[config.mk]
export PLATFORM = asap7
export DESIGN_NAME = alu_issue_stage
export DESIGN_NICKNAME = d
export VERILOG_FILES = /design/src/rtl/alu_issue_stage.sv
export SDC_FILE = /design/constraint.sdc
export NUM_CORES = 1
export LEC_CHECK = 0
export ABC_CLOCK_PERIOD_IN_PS = 255
export BUFFER_PORTS_ARGS = -buffer_cell BUFx2_ASAP7_75t_R
export CAP_MARGIN = 40
export CELL_PAD_IN_SITES_DETAIL_PLACEMENT = 0
export CELL_PAD_IN_SITES_GLOBAL_PLACEMENT = 1
export CORE_UTILIZATION = 33
export CORNER = TC
export CTS_BUF_LIST = BUFx8_ASAP7_75t_R
export DETAILED_ROUTE_END_ITERATION = 16
export GPL_TIMING_DRIVEN = 0
export PLACE_DENSITY = 0.89
export REMOVE_ABC_BUFFERS = 1
export SETUP_SLACK_MARGIN = 2.0
export SLEW_MARGIN = 20
export SYNTH_ARGS = -nofsm -noshare
export SYNTH_HDL_FRONTEND = slang
export SYNTH_SLANG_ARGS = --single-unit
[constraint.sdc]
# times in ps, capacitances in fF
create_clock -name clk -period 255 [get_ports clk]
set_clock_uncertainty 10 [all_clocks]
set_input_delay 0 -clock clk [delete_from_list [all_inputs] [get_ports clk]]
set_output_delay 0 -clock clk [all_outputs]
set_load 2 [all_outputs]
[src/rtl/alu_issue_stage.sv]
// Execute-stage front end: decodes ID fields into ALU control/operands (stage 1),
// then captures the ALU result into the EX/WB register (stage 2) with valid/ready.
module alu_issue_stage #(
   parameter int unsigned XLEN    = 32,  // the attached ALU is fixed at 32 bits
   parameter int unsigned SHAMT_W = 5
) (
   input  logic            clk,
   input  logic            reset_n,
   input  logic            flush,
   input  logic            in_valid,
   output logic            in_ready,
   input  logic [6:0]      opcode,
   input  logic [2:0]      funct3,
   input  logic [6:0]      funct7,
   input  logic [XLEN-1:0] rs1_val,
   input  logic [XLEN-1:0] rs2_val,
   input  logic [XLEN-1:0] imm,
   input  logic [4:0]      rd,
   output logic [XLEN-1:0] alu_inp1,
   output logic [XLEN-1:0] alu_inp2,
   output logic [3:0]      alu_control,
   input  logic [XLEN-1:0] alu_result,
   output logic            out_valid,
   input  logic            out_ready,
   output logic [XLEN-1:0] out_result,
   output logic [4:0]      out_rd,
   output logic            out_illegal
);

   localparam logic [6:0] OpReg = 7'b0110011;
   localparam logic [6:0] OpImm = 7'b0010011;

   localparam logic [6:0] F7Base = 7'b0000000;
   localparam logic [6:0] F7Alt  = 7'b0100000;

   localparam logic [3:0] AluPass = 4'b0000;
   localparam logic [3:0] AluSll  = 4'b0001;
   localparam logic [3:0] AluAdd  = 4'b0010;
   localparam logic [3:0] AluSub  = 4'b0100;
   localparam logic [3:0] AluSlt  = 4'b0101;
   localparam logic [3:0] AluXor  = 4'b0110;

   // Stage 1 (EX) state
   logic            ex_valid_q;
   logic [XLEN-1:0] inp1_q;
   logic [XLEN-1:0] inp2_q;
   logic [3:0]      ctrl_q;
   logic [4:0]      ex_rd_q;
   logic            ex_illegal_q;

   // Stage 2 (EX/WB) state
   logic            out_valid_q;
   logic [XLEN-1:0] out_result_q;
   logic [4:0]      out_rd_q;
   logic            out_illegal_q;

   // Decode results
   logic [3:0]      ctrl_d;
   logic            illegal_d;
   logic [XLEN-1:0] op2;
   logic [XLEN-1:0] inp2_d;

   logic adv2;
   logic accept;

   always_comb begin
      ctrl_d    = AluPass;
      illegal_d = 1'b1;
      op2       = rs2_val;
      unique case (opcode)
         OpReg: begin
            op2 = rs2_val;
            unique case (funct3)
               3'b000: begin
                  if (funct7 == F7Base) begin
                     ctrl_d    = AluAdd;
                     illegal_d = 1'b0;
                  end else if (funct7 == F7Alt) begin
                     ctrl_d    = AluSub;
                     illegal_d = 1'b0;
                  end
               end
               3'b001: begin
                  if (funct7 == F7Base) begin
                     ctrl_d    = AluSll;
                     illegal_d = 1'b0;
                  end
               end
               3'b010: begin
                  if (funct7 == F7Base) begin
                     ctrl_d    = AluSlt;
                     illegal_d = 1'b0;
                  end
               end
               3'b100: begin
                  if (funct7 == F7Base) begin
                     ctrl_d    = AluXor;
                     illegal_d = 1'b0;
                  end
               end
               default: ;
            endcase
         end
         OpImm: begin
            op2 = imm;
            unique case (funct3)
               3'b000: begin
                  ctrl_d    = AluAdd;
                  illegal_d = 1'b0;
               end
               3'b001: begin
                  if (funct7 == F7Base) begin
                     ctrl_d    = AluSll;
                     illegal_d = 1'b0;
                  end
               end
               3'b010: begin
                  ctrl_d    = AluSlt;
                  illegal_d = 1'b0;
               end
               3'b100: begin
                  ctrl_d    = AluXor;
                  illegal_d = 1'b0;
               end
               default: ;
            endcase
         end
         default: ;
      endcase
   end

   // The ALU shifts by the full operand, so the shift amount is masked here.
   always_comb begin
      inp2_d = op2;
      if (ctrl_d == AluSll) begin
         inp2_d = {{(XLEN - SHAMT_W){1'b0}}, op2[SHAMT_W-1:0]};
      end
   end

   assign adv2     = ex_valid_q & (~out_valid_q | out_ready);
   assign in_ready = reset_n & ~flush & (~ex_valid_q | adv2);
   assign accept   = in_valid & in_ready;

   always_ff @(posedge clk) begin
      if (!reset_n) begin
         ex_valid_q    <= 1'b0;
         inp1_q        <= '0;
         inp2_q        <= '0;
         ctrl_q        <= AluPass;
         ex_rd_q       <= '0;
         ex_illegal_q  <= 1'b0;
         out_valid_q   <= 1'b0;
         out_result_q  <= '0;
         out_rd_q      <= '0;
         out_illegal_q <= 1'b0;
      end else if (flush) begin
         // Only the valid bits are squashed; stale data is harmless.
         ex_valid_q  <= 1'b0;
         out_valid_q <= 1'b0;
      end else begin
         if (adv2) begin
            out_valid_q   <= 1'b1;
            out_result_q  <= alu_result;
            out_rd_q      <= ex_rd_q;
            out_illegal_q <= ex_illegal_q;
         end else if (out_ready) begin
            out_valid_q <= 1'b0;
         end

         if (accept) begin
            ex_valid_q   <= 1'b1;
            inp1_q       <= rs1_val;
            inp2_q       <= inp2_d;
            ctrl_q       <= ctrl_d;
            ex_rd_q      <= rd;
            ex_illegal_q <= illegal_d;
         end else if (adv2) begin
            ex_valid_q <= 1'b0;
         end
      end
   end

   assign alu_inp1    = inp1_q;
   assign alu_inp2    = inp2_q;
   assign alu_control = ctrl_q;
   assign out_valid   = out_valid_q;
   assign out_result  = out_result_q;
   assign out_rd      = out_rd_q;
   assign out_illegal = out_illegal_q;

endmodule

Yosys cells after proc, flatten, opt, wreduce, memory -nomap -nowiden --
Index checks and enable logic that the tools add are counted. Widths: inputs -> output; s select.
Word-level totals: flip-flop bits (word level) 114, bits of input ports 155, output and inout bits 108, word-level logic and storage cells 56
Cells by class: equality and inequality tests 7, muxes and demuxes 20, bitwise gates (word level) 10, reduce and logical (&&, ||, !) cells 9
Operators with widths (number):
- $mux 32 | 2
- $pmux 4 s4 | 1
- $eq 7x6->1 const B | 2
- $mux 3 | 4
- $pmux 3 s4 | 1
- $mux 1 | 8
- $pmux 4 s2 | 1
- $eq 7x5->1 const B | 1
- $logic_not 7->1 | 1
- $pmux 1 s2 | 3
- $reduce_or 3->1 | 2
- $and 1x1->1 | 4
- $eq 4x1->1 const B | 1
- $not 1->1 | 4
- $reduce_and 2->1 | 2
- $reduce_bool 2->1 | 2
- $eq 3x1->1 const B | 1
- $eq 3x2->1 const B | 1
- $eq 3x3->1 const B | 1
- $logic_not 3->1 | 1
- $or 1x1->1 | 2
- $reduce_or 2->1 | 1

Depth between registers and ports, before layout --
depth in word-level cells 7, depth in mapped cells 7, mapped depth without buffers 5

Worst setup path after synthesis --
No wires, ideal clock.
path type register -> register, start point reg out_valid_q, in the netlist out_valid, end point reg inp1_q[10], in the netlist alu_inp1[10], library setup time 20.1 ps, arrival time 246.8 ps, required time 224.9 ps, slack -21.9 ps, stages on the path, launching flop included 8, path buffers 3, period minus slack after synthesis 276.9 ps, cell sequence DFFHQNx1 > OR3x1 > AND3x1 > BUFx2 > NAND2x1 > BUFx2 > BUFx2 > OA211x2
Between the ends: longest elaborated chain between the ends 7
Ends and longest elaborated chain:
- start, declared | line 52 | logic out_valid_q;
- start signal, assigned | line 152 | out_valid_q <= 1'b0;
- start signal, assigned | line 159 | out_valid_q <= 1'b0;
- start signal, assigned | line 162 | out_valid_q <= 1'b1;
- $not 1->1 | line 140 | assign adv2 = ex_valid_q & (~out_valid_q | out_ready);
- $or 1x1->1 | line 140
- $and 1x1->1 | line 140
- $or 1x1->1 | line 141 | assign in_ready = reset_n & ~flush & (~ex_valid_q | adv2);
- $and 1x1->1 | line 141
- $and 1x1->1 | line 142 | assign accept = in_valid & in_ready;
- $reduce_and 2->1 (no source line)
- end signal, assigned | line 172 | inp1_q <= rs1_val;
- end, declared | line 45 | logic [XLEN-1:0] inp1_q;
No other way between the ends. A chain may end at the register's enable or synchronous reset.

Final worst setup path --
start point reg out_valid_q, in the netlist out_valid, end point reg inp1_q[15], in the netlist alu_inp1[15]
Same word-level chain as after synthesis.

==> results.toml <==
[outcome]
status = "complete, but fails checks"
violations = "setup timing"

[clock_network]
cts_root_buf = "BUFx8"
clockBufferDepth = 2
cts.sinks = 113
clk_pin_slew_ps = 14
clk_latency_ps = 60
cts_tree = "done"
cts_buffers = 17
htree_levels = 4

[setup_path]
crit_slowest_cell = "DFFHQNx1"
ff2ff_setup_slack_ps = -17
crit_path_end_kind = "flop"
start_kind = "flop"
cp_data_arrival_time_ps = 309
path_class = "flop to flop"
slowest_delay_ps = 56
path_cells = "OR3x1 > AND3x4 > BUFx12f > NAND2x2 > BUFx6f > BUFx12f > BUFx12f > OA211x2"
path_max_fanout = 8
crit_required_ps = 292
crit_top_cell = "BUFx12f"

[finish]
multi_input_area_um2 = 34.5
instances_no_fill = 1306
nets = 1339
drive_above_1_share = 0.701
seq_area_um2 = 33.0
design_area_um2 = 129
syn_to_final_growth_pct = 71.8
diodes = 0
fillCellCount = 1058

[placement]
place_area_um2 = 96.4
place_inst = 950
io_buffers = 261
dp_hpwl_mm = 1.44
gp_congestion = 0.542

[route]
ant_nets = 0
vias = 8040
viasPerCell = 6.16
post-route-drc-count = 0
drtIter0Drc = 123
firstDrtPassIters = 3
wl_per_cell_um = 1.91
wl_mm = 2.49

[power_and_ir_drop]
p_leak_nw = 135
vdd_drop_max_uv = 3890
powerDensity_nw_per_um2 = 10600

[timing]
grt_setup_unrepaired = "true"
layout_setup_ws_ps = -16.5
period_needed_ps = 272
slew_viol_final = 0
timing.hold.ws_ps = 2.26
timing.slew.headroom = 0.293
period_share = 1.06
setup_viol = 76
finalHoldViolCount = 0
fmax_mhz = 3680
worst_pin_slew_ps = 226

[synthesis]
postSynth.asyncResetShare = 0
synth_cells = 612
yosysSeqAreaShare = 0.439
avgSynthCellArea_um2 = 0.123
synth.area.top_cells = "DFFHQNx1 44%, OA211x2 13%, AND2x2 7.3%"
yosys_warnings = 1
synth.cell_area_um2 = 75.1
synth_flop_cell = "DFFHQNx1"
ys_top_cells_by_count = "119 x INVx1, 113 x DFFHQNx1, 84 x OA211x2"
synth_cell_type_count = 24
ys_ff_latch = 113
synth_area_leader_cell = "DFFHQNx1"
synthMostInstantiatedCell = "INVx1"
yosysTopAreaCellShare = 0.439

[floorplanning]
die_w_um = 17.1
core_area_um2 = 223
die_h_um = 17.1
io-pin-count = 263
dieArea_um2 = 292
floorplan.rows = 55
start_util = 0.337

[worst_hold_path]
hold_class = "input port to flop"

[global_routing]
grt_max_degree = 56
track_usage = 0.0928
grt_pass1_vias = 7172
grt_overflow_total = 0
grt_pass1_wl_mm = 3.43

[run]
maxCapViolations = 0
## where the power goes
part           total, mW  switching, mW  leakage, nW  internal [mW]
Sequential         0.570         0.0105         25.1          0.559
Combinational      0.296          0.115          105          0.181
Clock              0.496          0.217         5.57          0.279
## cells in the final DEF (no fill, tap or decap), types with 7 or more instances in the layout
cell type	instances
NAND2x1	26
OA211x2	84
NAND2x2	16
AND2x2	61
DFFHQNx1	113
BUFx3	15
BUFx6f	14
AO32x1	27
BUFx12f	16
BUFx8	20
BUFx2	554
INVx1	120
OR3x1	7
OA21x2	32
AO21x1	51
## layer usage
metal	vias to the layer above	GRT usage	routed length, um
M4	175	0.0434	274
M3	587	0.183	1230
M6	0	0	0
M2	4094	0.186	826
M7	-	0	0
M5	0	0.0438	154
M1	3184	-	-
## metrics by stage
stage	power (mW)	setup TNS (ps)	utilization	worst slack [ps]
floorplan	0.685	-24920	-	-272
global placement	0.772	-44647	0.420	-508
detailed placement	0.779	-6839	0.432	-102
CTS	1.33	-563	0.537	-11.7
global route	1.40	-1432	0.579	-23.9
finish	1.36	-818	0.579	-16.5
## worst max-delay path, delay by kind of cell (launching register included)
family,cells,cell delay (ps)
flops,1,56
buf+inv,4,86
compound gates,1,26
simple gates,3,77
## final cells by class
type,instances,share of cell area
timing repair buffer,603,0.378
multi-input combinational,329,0.268
sequential,113,0.255
inverter,119,0.0403
clock buffer,20,0.0271
tap,110,0.0249
clock inverter,11,0.00599
tie,1,0.000339
## cell families after synthesis
family / count (synthesis) / share of synthesized area
DFF: 113 / 0.439
and+or+nand+nor: 129 / 0.153
buffers and inverters: 169 / 0.120
xor gates and xnor gates: 1 / 0.00214
AOI/OAI and AO/OA: 199 / 0.286
other: 1 / 0.000582
## state kept, by name, indices dropped and copies added (netlist names)
| signal | flops |
|---|---|
| out_illegal | 1 |
| out_valid | 1 |
| ex_illegal_q | 1 |
| alu_inp1 | 32 |
| alu_inp2 | 32 |
| alu_control | 3 |
| ex_rd_q | 5 |
| out_result | 32 |
| out_rd | 5 |
| ex_valid_q | 1 |
## timing repair
item	4_1_cts	5_1_grt
pin swaps	22	44
resized for setup	34	19
hold buffers	201	99
gates cloned	3	2
hold endpoints to repair	106	95
setup endpoints to repair	101	93
setup buffers	20	8
## path summary, 6_finish.rpt
path	startpoint	to	depth (start not counted)
setup / recovery	out_valid$_SDFFE_PP0P_	alu_inp1[15]$_SDFFE_PN0P_	8
hold / removal	reset_n	alu_inp2[23]$_SDFFE_PN0P_	4
setup reg to reg	out_valid$_SDFFE_PP0P_	alu_inp1[15]$_SDFFE_PN0P_	8
hold reg to reg	alu_inp2[6]$_SDFFE_PN0P_	alu_inp2[6]$_SDFFE_PN0P_	2
Power figures use the tool's default switching activity.
